[src/rtl/match_sequencer.sv]
// Point/match sequencer for pong: gates game_on, serves, scores, pause, winner.
// Ports: clk/reset, start/pause/miss buttons, diff_sel in;
//        game_on, serve_req, serve_dir, scores, winner, diff_out, state out.
// Optional: define AUTO_DIFF_EN to bump difficulty when the left side leads by 2+.
module match_sequencer #(
  parameter int unsigned WIN_SCORE   = 7,
  parameter int unsigned PAUSE_TICKS = 50000000
) (
  input  logic       clk,
  input  logic       reset,
  input  logic       start_btn,
  input  logic       pause_btn,
  input  logic       miss_left,
  input  logic       miss_right,
  input  logic [1:0] diff_sel,
  output logic       game_on,
  output logic       serve_req,
  output logic       serve_dir,
  output logic [3:0] score_left,
  output logic [3:0] score_right,
  output logic [1:0] winner,
  output logic [1:0] diff_out,
  output logic [2:0] state
);
  localparam int unsigned TW =
    (PAUSE_TICKS > 1) ? $clog2(PAUSE_TICKS) : 1;
  localparam logic [TW-1:0] TLOAD = TW'(PAUSE_TICKS - 1);
  localparam logic [3:0] WIN = 4'(WIN_SCORE);

  typedef enum logic [2:0] {
    IDLE   = 3'd0,
    SERVE  = 3'd1,
    RALLY  = 3'd2,
    POINT  = 3'd3,
    PAUSED = 3'd4,
    OVER   = 3'd5
  } state_t;

  state_t        state_q, state_d;
  logic          game_on_q, game_on_d;
  logic          serve_req_q, serve_req_d;
  logic          serve_dir_q, serve_dir_d;
  logic [3:0]    score_l_q, score_l_d;
  logic [3:0]    score_r_q, score_r_d;
  logic [1:0]    winner_q, winner_d;
  logic [1:0]    diff_q, diff_d;
  logic [TW-1:0] timer_q, timer_d;
  logic          start_p_q, pause_p_q, ml_p_q, mr_p_q;

  logic start_e, pause_e, ml_e, mr_e;

  assign start_e = start_btn & ~start_p_q;
  assign pause_e = pause_btn & ~pause_p_q;
  assign ml_e    = miss_left & ~ml_p_q;
  assign mr_e    = miss_right & ~mr_p_q;

  always_comb begin
    state_d     = state_q;
    serve_dir_d = serve_dir_q;
    score_l_d   = score_l_q;
    score_r_d   = score_r_q;
    winner_d    = winner_q;
    diff_d      = diff_q;
    timer_d     = timer_q;
    unique case (state_q)
      IDLE, OVER: begin
        if (start_e) begin
          diff_d      = diff_sel;
          score_l_d   = '0;
          score_r_d   = '0;
          winner_d    = 2'b00;
          serve_dir_d = 1'b1;
          state_d     = SERVE;
        end
      end
      SERVE: state_d = RALLY;
      RALLY: begin
        if (ml_e && mr_e) begin
          // Simultaneous misses replay the point.
          state_d = POINT;
          timer_d = TLOAD;
        end else if (ml_e || mr_e) begin
          if (ml_e) begin
            score_r_d   = score_r_q + 4'd1;
            serve_dir_d = 1'b0;
          end else begin
            score_l_d   = score_l_q + 4'd1;
            serve_dir_d = 1'b1;
          end
          if (score_r_d == WIN) begin
            state_d  = OVER;
            winner_d = 2'b10;
          end else if (score_l_d == WIN) begin
            state_d  = OVER;
            winner_d = 2'b01;
          end else begin
            state_d = POINT;
            timer_d = TLOAD;
`ifdef AUTO_DIFF_EN
            if (diff_q != 2'b00 && diff_q != 2'b11 &&
                {1'b0, score_l_d} >= {1'b0, score_r_d} + 5'd2)
              diff_d = diff_q + 2'd1;
`endif
          end
        end else if (pause_e) begin
          state_d = PAUSED;
        end
      end
      POINT: begin
        if (timer_q == '0) state_d = SERVE;
        else timer_d = timer_q - TW'(1);
      end
      PAUSED: if (pause_e) state_d = RALLY;
      default: state_d = IDLE;
    endcase
    // Outputs follow the state being entered so they are registered.
    game_on_d   = (state_d == SERVE) || (state_d == RALLY);
    serve_req_d = (state_d == SERVE);
  end

  always_ff @(posedge clk or posedge reset) begin
    if (reset) begin
      state_q     <= IDLE;
      game_on_q   <= 1'b0;
      serve_req_q <= 1'b0;
      serve_dir_q <= 1'b1;
      score_l_q   <= '0;
      score_r_q   <= '0;
      winner_q    <= 2'b00;
      diff_q      <= 2'b01;
      timer_q     <= '0;
      start_p_q   <= 1'b0;
      pause_p_q   <= 1'b0;
      ml_p_q      <= 1'b0;
      mr_p_q      <= 1'b0;
    end else begin
      state_q     <= state_d;
      game_on_q   <= game_on_d;
      serve_req_q <= serve_req_d;
      serve_dir_q <= serve_dir_d;
      score_l_q   <= score_l_d;
      score_r_q   <= score_r_d;
      winner_q    <= winner_d;
      diff_q      <= diff_d;
      timer_q     <= timer_d;
      start_p_q   <= start_btn;
      pause_p_q   <= pause_btn;
      ml_p_q      <= miss_left;
      mr_p_q      <= miss_right;
    end
  end

  assign game_on     = game_on_q;
  assign serve_req   = serve_req_q;
  assign serve_dir   = serve_dir_q;
  assign score_left  = score_l_q;
  assign score_right = score_r_q;
  assign winner      = winner_q;
  assign diff_out    = diff_q;
  assign state       = state_q;
endmodule
[config.mk]
export PLATFORM = ihp-sg13g2
export DESIGN_NAME = match_sequencer
export DESIGN_NICKNAME = d
export VERILOG_FILES = /design/src/rtl/match_sequencer.sv
export SDC_FILE = /design/constraint.sdc
export NUM_CORES = 1
export LEC_CHECK = 0
export BUFFER_PORTS_ARGS = -buffer_cell sg13g2_buf_2
export CAP_MARGIN = 0
export CORE_AREA = 18 18 107 110
export DETAILED_ROUTE_END_ITERATION = 12
export DIE_AREA = 0 0 125 128
export PLACE_DENSITY = 0.84
export SYNTH_ARGS = -nofsm -noshare
export SYNTH_HDL_FRONTEND = slang
export SYNTH_SLANG_ARGS = --single-unit
[constraint.sdc]
create_clock -name clk -period 4.7 [get_ports clk]
set_input_delay 0.235 -clock clk [delete_from_list [all_inputs] [get_ports clk]]
set_output_delay 0.235 -clock clk [all_outputs]
set_load 0.01 [all_outputs]
# == Yosys cells after proc, flatten, opt, wreduce, memory -nomap -nowiden ==
# Index checks and enable logic that the tools add are counted.
# op_classes
addsub,3
eq_ne,17
mux,41
bitwise,8
n_reduce_logical,12
# op_table
cell,n
$mux 26,5
$mux 4,13
$pmux 26 s2,1
$logic_not 26->1,1
$sub 26x1->26 const B,1
$mux 3,8
$pmux 4 s2,2
$pmux 3 s5,1
$ne 3x3->1 const B,4
$mux 2,5
$reduce_and 5->1,2
$eq 3x2->1 const B,3
$add 4x1->4 const B,2
$eq 4x3->1 const B,2
$ne 2x2->1 const B,4
$eq 3x1->1 const B,2
$eq 3x3->1 const B,2
$and 1x1->1,4
$mux 1,4
$not 1->1,4
$pmux 2 s2,1
$reduce_and 4->1,1
$reduce_bool 2->1,2
$logic_not 3->1,1
other kinds (5),6
# word_totals
regBits,48
inputBits,8
output_inout_bits,18
wordCells,94

# == Depth between registers and ports, before layout ==
# Gate-level depths: netlist of run 1.
# depth
word_depth,14
ltp_mapped,8
ltp_nobuf,6

# == Worst setup path before layout of run 1 ==
# Ideal clock, no wire load.
# synth_timing
kind,reg2reg
startpoint,reg timer_q[0]
endpoint,reg timer_q[3]
setup_time_ps,132
arrival_ps,1443
path_slack_ps,3125
stages_incl_launch_ff,9
path_buffers,2
path_cell_list,dfrbpq_1 -> nor4_2 -> and4_1 -> buf_8 -> nand4_1 -> and2_1 -> a21oi_2 -> buf_8 -> a22oi_1
# synth_via
elab_chain_len,3
word_cells_on_any_way,6
# synth_lines
item,line_no,rtl
start: declaration,47,"logic [TW-1:0] timer_q, timer_d;"
start signal: assignment,145,timer_q <= timer_d;
$sub 26x1->26 / $logic_not 26->1 (equally long branches),"111, 110",
$mux 26 / $ne 2x2->1 (equally long branches),-,
$pmux 26 s2 / $reduce_and 5->1 (equally long branches),-,
# Several ways; a longest one is shown, not always the timed one. The select of a mux whose other input is x is not followed.
# A chain may end at the register's enable or synchronous reset.

# == Worst setup path in the final report of run 1 ==
# layout_timing
startpoint,reg timer_q[5]
endpoint,reg timer_q[16]
# Same word-level chain as after synthesis.

==> results list, run 1 <==
- Global routing consumed, on the Metal3 layer, 9.95% of the routing resources.
- The first global-routing pass estimated 12800 um of wire.
* Count of state elements after synthesis: 48
- Crit-path max FO: 8
- Setup repair after global routing left no endpoint under its margin.
- On the final layout, the worst clock skew is 5.73 ps.
- Final critical-path share of the clock period: 41.8%
- The via count of the first global-routing pass is between 2000 and 2500.
* Number of buffers between clock root and the deepest sink: 2
- The post-route netlist has 12.7% of its cells at a drive strength greater than 1.
- Reported max-cap violation count: 0
- Clock tree from TritonCTS: built
* Total overflow reported by the global router: 0
- The max-fanout violation count was 0.
* Number of hold-repair buffers added at the cts stage: 0
* Total global-route track usage: 6.99%
- Detailed-route via count: 2212
- By area the synthesized netlist is led by dfrbpq_1 (49%), o21ai_1 (4.8%), nor2_1 (4.4%), a21oi_1 (3.4%), nand2_1 (3.3%).
* Critical Path Start Type: register
- Sequential area share after synthesis: 49.3%
- In the routed layout, each cell is associated on average with a via count of 6.53.
- CP Class: reg2reg
- Number of CTS-inserted buffers: 9
- DRC: 0
- The synthesized netlist occupies a cell area of ~4800 um^2.
- For this run, the detailed router's first-pass iteration total came to 4.
* Number of unique standard cell types used by synthesis: 31
- Top-level port count: 26
* Max rail drop VDD: around 0.002 V
* Slew at the pin closest to its max-slew limit: 420 ps
* Latest clock arrival within the worst-skew pair: about 230 ps
- Deepest level of the CTS H-tree: 3
* Result of the run: complete, no violations
* Total Routed Length: between 7000 and 8000 um
- The cell count after synthesis came out at 297.
* Effective utilization at floorplan: approximately three fifths
- Commonest cells after routing, fill and taps aside: dfrbpq_1 (48), nor2_1 (29), o21ai_1 (25), buf_2 (25)
- Static leakage: between 200 and 250 nW
- For this run, the leading register cell type out of synthesis is dfrbpq_1.
- The wire-length estimate of the detail-placed layout is 5860 um.
- For this block, the initial DRC count from the detailed router was 121.
* Placeable core region: 8010 um^2
- Setup total negative slack on the finished layout was measured at 0 ps.
- Routability congestion estimate: 0.489
- Max-Slew Margin vs Limit: 83.2%
* Die Width: ~130 um
* Clock tree root buffer cell: buf_4
- Signed area change from the synthesized netlist to the final layout: 8.02%
- At the worst endpoint, the arrival time is roughly 2100 ps.
- Clock-pin slew was measured on the worst setup and hold paths at 40 ps.
* Final Hold Fails: 0
- Count of input and output buffers: 25
- Nets@finish: 349
- Post-route minimum period: 1970 ps
* Power density of the placed cells: 225 nW/um^2
- Metal2 Resource Use GR: 19.2%
- Cell type contributing the most total cell area after synthesis: dfrbpq_1
- Upper clock frequency limit: 0.508 GHz
- The clock net in this run drives a total of 48 sinks.
- Total number of yosys warnings: 1
* Floorplan die height: 128 um
- Endpoints failing setup: 0
* Antenna viol nets, final: 0
- Commonest non-fill, non-tap cell in the layout: dfrbpq_1
- During tapcell insertion the tool placed 0 well taps.
* Floorplan row count: 24
- The initial antenna violation count is 0.
- Routed length per instance: 22.6 um
* Per-instance average area after synthesis: around 16 um^2
- GRT Max-Usage Layer: Metal2
- Total nets after synthesis: 305
* Kind of path behind the tightest hold check: in2reg
- Diode count: 0
- Sort of element at the end of the critical path: register
- The top cell type by area accounts for 49.3% of the synthesized area.
* Global-route track usage on Metal4: 0.122%
* Number of max-slew violations in the final report: 0
- Maximum number of pins on one net before global-route repair: 9
- Required time of the worst setup path: roughly 4800 ps
* Full die area: about 16000 um^2
* Total Power: 1.16 mW
- The number of gates resized after CTS was 0.
- Post-CTS Setup Inserts: 0
==> cell families after synthesis <==
group	synth area share [%]
AOI/OAI and AO/OA	16.2
xor gates and xnor gates	4.26
buffers and inverters	4.72
DFF	49.3
muxes	1.52
and+or+nand+nor	24.1
==> sequential cells by signal (all words and copies together), names as in the netlist <==
register,flops
game_on,1
mr_p_q,1
serve_dir,1
score_left,4
winner,2
serve_req,1
state,3
diff_out,2
start_p_q,1
score_right,4
pause_p_q,1
timer_q,26
ml_p_q,1
==> report_power, final <==
group | switching [mW] | internal [mW]
combinational | 0.186 | 0.119
sequential | 0.0519 | 0.648
clock | 0.0821 | 0.0703
==> through the flow <==
step / utilization [%] / hold slack (ps) / instance area [um^2] / worst slack, ps / instances
global placement: 62.7 / 286 / 5020 / 2900 / 330
CTS: 64.3 / 86.8 / 5150 / 2770 / 339
detailed placement: 62.7 / 286 / 5020 / 2810 / 330
global route: 64.3 / 66.1 / 5150 / 2620 / 339
floorplan: - / 267 / 4770 / 3130 / 297
finish: 64.3 / 101 / 5150 / 2730 / 339
==> synth_stat cells (all sizes together), types with 9 or more instances <==
cell and number:
a22oi 9, nor2 29, nor3 13, nand3 10
buf 10, a21oi 22, nand2 23, o21ai 25
nor4 9, a21o 12, dfrbpq 48, inv 22
==> final cells by class <==
type	instances	area (um^2)
repair buffers	43	357
fillers	406	2860
inverters	22	120
flip-flops and latches	48	2350
clock buffers	9	131
multi-input cells	217	2200
==> metal layers <==
| layer | vias to the layer above | wire length [um] |
|---|---|---|
| Metal5 | - | 5 |
| Metal4 | 2 | 278 |
| Metal3 | 58 | 3160 |
| Metal2 | 983 | 4200 |
| Metal1 | 1169 | - |
==> worst paths after layout <==
| path | start | to | slack [ps] | depth (start not counted) |
|---|---|---|---|---|
| max in group asynchronous | reset | state[0] | 3700 | 5 |
| setup reg to reg | timer_q[5] | timer_q[16] | 2730 | 7 |
| hold / removal | start_btn | start_p_q | 100 | 1 |
| min in group asynchronous | reset | diff_out[0] | 290 | 2 |
| hold reg to reg | winner[1] | winner[1] | 300 | 2 |
| setup / recovery | timer_q[5] | timer_q[16] | 2730 | 7 |
==> critical path, cell delays in order, from the launching register on <==
cell	delay, ps
dfrbpq_1	200
nor3_1	360
and2_1	210
nand4_1	370
and2_1	210
a21oi_2	110
buf_1	220
a21o_1	160
Note: power is estimated with default switching activity, not from simulation.
==> run 2: changes to the inputs <==
ABC_AREA = 1   (was not set)
CORE_AREA = 18 18 111 114   (was 18 18 107 110)
DIE_AREA = 0 0 129 132   (was 0 0 125 128)
PLACE_DENSITY = 0.8   (was 0.84)
clock period = 2 ns   (was 4.7 ns; I/O delays follow)
==> run 2 against run 1 <==
Routed wire length rose by 2.4%. Critical path type is now in2reg. Worst setup slack got worse by 2400 ps. Die area increased by 6.4%. Area after synthesis grew 3.2%. Largest cell class unchanged. Sequential power rose to 2.7 times the previous value. Critical path depth rose by 6. Count of clock-buffer cells in the layout unchanged. Worst hold slack worse by 90 ps. Register-to-register slack lost 2400 ps. Combinational power grew to 3.2 times the previous value. Critical endpoint is now timer_q[11]. Final area up 3.3%. Largest power group unchanged.
==> results list, run 2 <==
- Endpoints failing setup: 0 (unchanged)
* First-pass GRT wire length: 13400 um (was 12800 um)
- The peak supply drop came to 0.0143 V (was 0.00197 V).
* Dominant combinational cell family by area after synthesis: simple AND/OR/NAND/NOR gates (unchanged)
- The via count normalized by instance count is 5.55 (was 6.53).
- Top cell types by occurrence after synthesis: nand2_1 (104), nand3_1 (56), dfrbpq_1 (48) (was dfrbpq_1 (48), nor2_1 (29), o21ai_1 (25)).
- The routability congestion estimate from global placement was 0.466 (was 0.489).
- The number of synthesized register bits is 48 (unchanged).
* DRC: 0 (unchanged)
- Number of max-slew violations in the final report: 0 (unchanged)
* Sequential cell area: 2350 um^2 (unchanged)
- The clock transition time at the flip-flop clock pins of the worst setup and hold paths came to 40 ps (about the same).
- The fraction of the mapped netlist area in compound gates is 5.05% (was 16.2%).
* Number of hold-repair buffers added at the cts stage: 4 (was 0)
- Top-level port count: 26 (unchanged)
- The initial antenna violation count came to 0 (unchanged).
- Total overflow reported by the global router: 0 (unchanged)
- The overall global routing resource usage is 6.81% (was 6.99%).
- The via count of the routed design was 2244 (was 2212).
- Footprint of the multi-input gates: 2170 um^2 (was 2200 um^2)
* Pins over their fanout limit: 0 (unchanged)
- Setup repair after global routing missed its margin: no (unchanged).
* Critical-path top delay cell: dlygate4sd3_1 (was nand4_1)
- Signed area change from the synthesized netlist to the final layout: 8.15% (was 8.02%)
* Diode count: 0 (unchanged)
- NetSw: 0.931 mW (was 0.320 mW)
* Count of input and output buffers: 25 (unchanged)
* Share of synthesized cell area in and, or, nand and nor gates: 38.0% (was 24.1%)
- Mux share of post-synthesis cell area: 0.369% (was 1.52%)
- Total number of yosys warnings: 1 (unchanged)
* Post-CTS Setup Inserts: 0 (unchanged)
* Static leakage: 236 nW (was 205 nW)
- The cell count after synthesis came to 354 (was 297).
- The number of cells in the design after placement came to 391 (was 330).
- Floorplan die height: 132 um (was 128 um)
- The placeable core region was 8750 um^2 (was 8010 um^2).
* Deepest level of the CTS H-tree: 3 (unchanged)
- Commonest register cell after synthesis: dfrbpq_1 (unchanged)
- Antenna viol nets, final: 0 (unchanged)
- Maximum number of pins on one net before global-route repair: 9 (unchanged)
- Clock Power Share: 11.4% (was 13.2%)
* Kind of path behind the tightest hold check: in2reg (unchanged)
- TritonCTS Sinks: 48 (unchanged)
- The average cell area after synthesis was 13.9 um^2 (was 16.1 um^2).
* Number of CTS-inserted buffers: 9 (unchanged)
- The critical path start-end classification was in2reg (was reg2reg).
* Final HPWL from detailed placement: 6120 um (was 5860 um)
* Sort of element at the end of the critical path: register (unchanged)
* Tap Count: 0 (unchanged)
* Final setup TNS: 0 ps (unchanged)
- The layout cell share with drive strength beyond 1 is 12.6% (was 12.7%).
* Clock tree from TritonCTS: built (unchanged)
- Number of buffers between clock root and the deepest sink: 2 (unchanged)
* Reported max-cap violation count: 0 (unchanged)
- Commonest cells after routing, fill and taps aside: nand2_1 (104), nand3_1 (56), dfrbpq_1 (48) (was dfrbpq_1 (48), nor2_1 (29), o21ai_1 (25), buf_2 (25)).
- The top cell type's share of synthesized area is 47.8% (was 49.3%).
- Register ranked first by flip-flop count: timer_q (unchanged)
* Max-Slew Margin vs Limit: 88.4% (was 83.2%)
- Clock tree root buffer cell: buf_4 (unchanged)
- The largest area contributor in the netlist is dfrbpq_1 (unchanged).
* Crit-path max FO: 7 (was 8)
* Die Width: 129 um (was 125 um)
* Commonest non-fill, non-tap cell in the layout: nand2_1 (was dfrbpq_1)
- The largest stage delay on the critical path is 350 ps (was 370 ps).
- Final Instance Count excl. Fillers: 404 (was 339)
- The area of the die was 17000 um^2 (was 16000 um^2).
- The initial cell density of the core was 56.2% (was 59.6%).
- Upper clock frequency limit: 0.602 GHz
* Arrival time of the worst setup path: 1770 ps (was 2070 ps)
- The final layout net count came to 414 (was 349).
- Power density of the placed cells: 602 nW/um^2 (was 225 nW/um^2)
- Latest clock arrival within the worst-skew pair: 230 ps (about the same)
- Critical Path, Cell by Cell: dlygate4sd3_1 > buf_2 > nand2_1 > inv_1 > nand3b_1 > nand2_1 > inv_1 > nand2_1 > nand3_1 > nand2_2 > buf_1 > nand2_2 > nand2_1 (was nor3_1 > and2_1 > nand4_1 > and2_1 > a21oi_2 > buf_1 > a21o_1)
- Dividing the final minimum period by the clock period gives 83.1%.
- The cell-internal power was 2.27 mW (was 0.837 mW).
- The number of hold violations in the final report is 0 (unchanged).
- Required time of the worst setup path: 2110 ps (was 4810 ps)
- Most numerous cell in the Yosys netlist: nand2_1 (was dfrbpq_1)
* Post-route minimum period: 1660 ps
- Total Routed Length: 7830 um (was 7650 um)
- The most used cell along the critical path was nand2_1 (was and2_1).
* Seq pwr share: 58.2% (was 60.5%)
- Number of unique standard cell types used by synthesis: 28 (was 31)
* Logic pwr share: 30.4% (was 26.3%)
* Synthesized cell area: 4920 um^2 (was 4770 um^2)
* Flip-flop count of the largest register after layout: 26 (unchanged)
- The detailed-routing iteration count for the pre-antenna-repair pass was 4 (unchanged).
* Sequential area share after synthesis: 47.8% (was 49.3%)
- Critical Path Start Type: input port (was register)
- Result of the run: complete, no violations (unchanged).
* Initial detailed-routing violation count: 136 (was 121)
- XOR/XNOR share of the synthesized area: 0.590% (was 4.26%)
- The proportion of total power due to net switching came to 29.1% (was 27.7%).
* Fin Clk Skew: 3.06 ps (was 5.73 ps)
- Via count of the first global-routing pass: 2406 (was 2199)
- Routed length per instance: 19.4 um (was 22.6 um)
* Ranking of synthesized cells by area: dfrbpq_1 (48%), nand2_1 (15%), nand3_1 (10%), inv_1 (4.3%), nor2_1 (3.4%) (was dfrbpq_1 (49%), o21ai_1 (4.8%), nor2_1 (4.4%), a21oi_1 (3.4%), nand2_1 (3.3%))
- The quantity of gates resized following cts was 0 (unchanged).
* Total nets after synthesis: 362 (was 305)
* Floorplan row count: 25 (was 24)
- FILL cells: 484 (was 406)
* Slew at the pin closest to its max-slew limit: 291 ps (was 420 ps)
-- run 2: kinds of logic after synthesis --
group	count (synthesis)
flops	48
buf+inv	50
xor+xnor	2
compound gates	27
mux	1
simple gates	226
-- run 2: per-layer routing --
| layer | share of wire (%) | global-route usage (%) | routed length (um) |
|---|---|---|---|
| Metal3 | 43 | 10.8 | 3370 |
| Metal5 | 0 | 0 | 0 |
| Metal4 | 1.5 | 0 | 114 |
| Metal2 | 55 | 17.1 | 4340 |
-- run 2: power by group through the flow --
stage | Sequential (mW) | Combinational [mW] | Clock (mW)
5_1_grt | 1.89 | 1.12 | 0.407
4_1_cts | 1.87 | 0.980 | 0.375
3_5_place_dp | 1.88 | 0.974 | 0
2_1_floorplan | 1.86 | 0.762 | 0
6_report | 1.87 | 0.973 | 0.364
3_3_place_gp | 1.87 | 0.949 | 0
-- run 2: final timing paths --
kind	start	endpoint	slack [ps]	cells past startpoint
max	miss_left	timer_q[11]	340	13
min	diff_sel[0]	diff_out[0]	10	2
max reg2reg	timer_q[2]	timer_q[11]	370	11
min reg2reg	diff_out[0]	diff_out[0]	290	2
max in group asynchronous	reset	diff_out[0]	1220	4
min in group asynchronous	reset	timer_q[14]	250	2
-- run 2: layout make-up --
| cell class | instances | share of cell area [%] |
|---|---|---|
| clock buffer | 9 | 2.45 |
| inverter | 40 | 4.12 |
| multi-input combinational | 256 | 40.7 |
| sequential | 48 | 44.2 |
| timing repair buffer | 51 | 8.52 |
-- run 2: through the flow --
stage | utilization, % | total power [mW] | worst slack [ps] | area [um^2] | hold WS (ps)
after detailed placement | 58.6 | 2.86 | 399 | 5130 | 200
after global placement | 58.6 | 2.82 | 403 | 5130 | 197
final | 60.8 | 3.20 | 338 | 5320 | 10.7
after CTS | 60.8 | 3.22 | 359 | 5320 | 2.87
after floorplan | - | 2.63 | 615 | 4920 | 132
after global routing | 60.8 | 3.42 | 173 | 5320 | 5.47
-- run 2: worst max-delay path: cells and delay by family --
family | cells | cell delay [ps]
buf+inv | 5 | 770
simple gates | 8 | 880
==> run 3: changes to the inputs <==
clock period = 1.6 ns   (was 2 ns; I/O delays follow)
==> run 3 against run 2 <==
Final area is 1.7% higher. Core utilization is 1.1 points higher. Sequential share of layout area is 0.75 points lower. Worst setup slack worse by 210 ps.
==> results list, run 3 (same netlist as run 2, synthesis figures left out) <==
* Max-Slew Margin vs Limit: 90.5% (was 88.4%)
- The class of the tightest hold or removal check was in2reg (unchanged).
- The summed negative setup slack over all endpoints is 0 ps (unchanged).
- Endpoints failing setup: 0 (unchanged)
- The utilization of the core after routing came to 61.9% (was 60.8%).
- The critical path capture point type was a register (unchanged).
- Clock-pin slew reported for the worst setup and hold paths after clock tree synthesis: 50 ps (was 40 ps)
- The via count of the first global-routing pass is 2436 (was 2406).
* R2r setup slk: 130 ps (was 370 ps)
- The number of DRC violations after detailed-routing iteration 0 is 159 (was 136).
- CP Buf/Inv Count: 1 (was 5)
- Critical Path, Cell by Cell: buf_1 > nand3_1 > o21ai_1 > nand3_1 > nand2_1 > nand2_1 > nor2_1 > nand2b_1 > xor2_1 > nor2_1 (was dlygate4sd3_1 > buf_2 > nand2_1 > inv_1 > nand3b_1 > nand2_1 > inv_1 > nand2_1 > nand3_1 > nand2_2 > buf_1 > nand2_2 > nand2_1).
- Critical Path Start Type: register (was input port)
* Commonest non-fill, non-tap cell in the layout: nand2_1 (unchanged)
- Final Hold Fails: 0 (unchanged)
* Power density of the placed cells: 746 nW/um^2 (was 602 nW/um^2)
- The number of levels in the clock H-tree was 3 (unchanged).
* Instance area after placement: 5170 um^2 (was 5130 um^2)
- Routability congestion estimate: 0.474 (was 0.466)
- Total Routed Length: 7830 um (about the same)
- DRC: 0 (unchanged)
* Latest clock arrival within the worst-skew pair: 230 ps (about the same)
- The via count normalized by instance count came to 5.58 (was 5.55).
- Final HPWL from detailed placement: 6010 um (was 6120 um)
- Upper clock frequency limit: 0.681 GHz
- Die Width: 129 um (unchanged)
- The CTS tree is built (unchanged).
* Arrival time of the worst setup path: 1580 ps (was 1770 ps)
- Tap Count: 0 (unchanged)
- Required time of the worst setup path: 1710 ps (was 2110 ps)
* Reported max-cap violation count: 0 (unchanged)
- The count of antenna diodes in the layout came to 0 (unchanged).
- The overall global routing resource usage was 6.71% (was 6.81%).
- Max rail drop VDD: 0.00632 V (was 0.0143 V)
- The flip-flop count of the largest register, all copies and words added is 26 (unchanged).
* Effective utilization at floorplan: 56.2% (unchanged)
- Antenna viol nets, final: 0 (unchanged)
- Initial antenna violation count: 0 (unchanged)
- Crit-path leading delay family: simple AND/OR/NAND/NOR gates (unchanged)
- FILL cells: 483 (was 484)
- Fraction of final layout cells sized beyond drive strength 1: 14.3% (was 12.6%)
- The TritonCTS sink count is 48 (unchanged).
- The total clock buffers created by CTS was 9 (unchanged).
- Static leakage: 231 nW (was 236 nW)
- The area of the multi-input gates is 2180 um^2 (was 2170 um^2).
* Sequential cell area: 2350 um^2 (unchanged)
- Number of max-slew violations in the final report: 0 (unchanged)
- Crit-path max FO: 7 (unchanged)
* Number of buffers between clock root and the deepest sink: 2 (unchanged)
* Critical-path top delay cell: dfrbpq_1 (was dlygate4sd3_1)
- The number of core rows is 25 (unchanged).
* Delay contributed by the slowest stage of the critical path: 210 ps (was 350 ps)
- The average routed wire per standard cell came to 19.0 um (was 19.4 um).
- Total overflow reported by the global router: 0 (unchanged)
* CP Class: reg2reg (was in2reg)
- Maximum number of pins on one net before global-route repair: 9 (unchanged)
* Pins over their fanout limit: 0 (unchanged)
* Clock tree root buffer cell: buf_4 (unchanged)
* Total non-filler cell area in the finished layout: 5420 um^2 (was 5320 um^2)
- The synthesis-to-layout area growth came to 10.0% (was 8.15%).
* Result of the run: complete, no violations (unchanged)
- The final layout net count came to 423 (was 414).
- Commonest cells after routing, fill and taps aside: nand2_1 (103), nand3_1 (56), dfrbpq_1 (48) (was nand2_1 (104), nand3_1 (56), dfrbpq_1 (48)).
* Count of input and output buffers: 25 (unchanged)
- Top-level port count: 26 (unchanged)
- Final critical-path share of the clock period: 91.8%
- Number of iterations in the first detailed-routing pass: 4 (unchanged)
- Placeable core region: 8750 um^2 (unchanged)
- The transition time at the pin with the least slew margin is 237 ps (was 291 ps).
- The largest register by flop count is timer_q (unchanged).
- Post-route minimum period: 1470 ps
- Detailed-route via count: 2305 (was 2244)
- The wire length of the first global-routing pass came to 13300 um (was 13400 um).
- The setup clock skew after layout is 7.11 ps (was 3.06 ps).
- Floorplan die height: 132 um (unchanged)
* Full die area: 17000 um^2 (unchanged)
[run 3: cell types whose count changed in the layout (fill, tap and decap cells not counted), sizes merged]
cell | previous run | this run
buf | 56 | 64
dlygate4sd3 | 4 | 5
[run 3: power by group]
part	switching (mW)	internal, mW
registers	0.176	2.15
logic	0.752	0.509
clock network	0.251	0.207
[run 3: final timing paths]
path                                   from        endpoint  cells after the start
min in group asynchronous             reset       winner[1]                      2
max in group asynchronous             reset     timer_q[16]                      4
worst max-delay path               state[2]  score_right[3]                     10
worst min-delay path            diff_sel[1]     diff_out[1]                      2
worst min register to register  diff_out[0]     diff_out[0]                      2
worst max register to register     state[2]  score_right[3]                     10
[run 3: area by class of cell]
| type | count | share of cell area (%) |
|---|---|---|
| inverters | 40 | 4.05 |
| flip-flops and latches | 48 | 43.4 |
| clock buffers | 9 | 2.41 |
| multi-input cells | 256 | 40.2 |
| repair buffers | 60 | 9.95 |
[run 3: timing repair]
action,in CTS,in global routing
resized for setup,0,5
setup buffers,0,3
hold endpoints to repair,5,0
hold buffers,5,0
endpoints found under the setup margin,0,28
[run 3: metal layers]
layer	track usage (%)	up-vias	routed length, um
Metal5	0	-	0
Metal4	0	0	163
Metal3	10.8	33	3360
Metal2	16.5	987	4310
Metal1	-	1285	-
[run 3: per-stage QoR]
stage | std cells | hold WS [ps] | setup WS [ps] | total power [mW]
2_1_floorplan | 354 | 112 | 215 | 3.28
3_5_place_dp | 396 | 180 | 33.2 | 3.58
6_report | 413 | 46.2 | 131 | 4.04
3_3_place_gp | 396 | 177 | 144 | 3.54
4_1_cts | 410 | 33.6 | 22.2 | 4.05
5_1_grt | 413 | 24.1 | -30.2 | 4.32
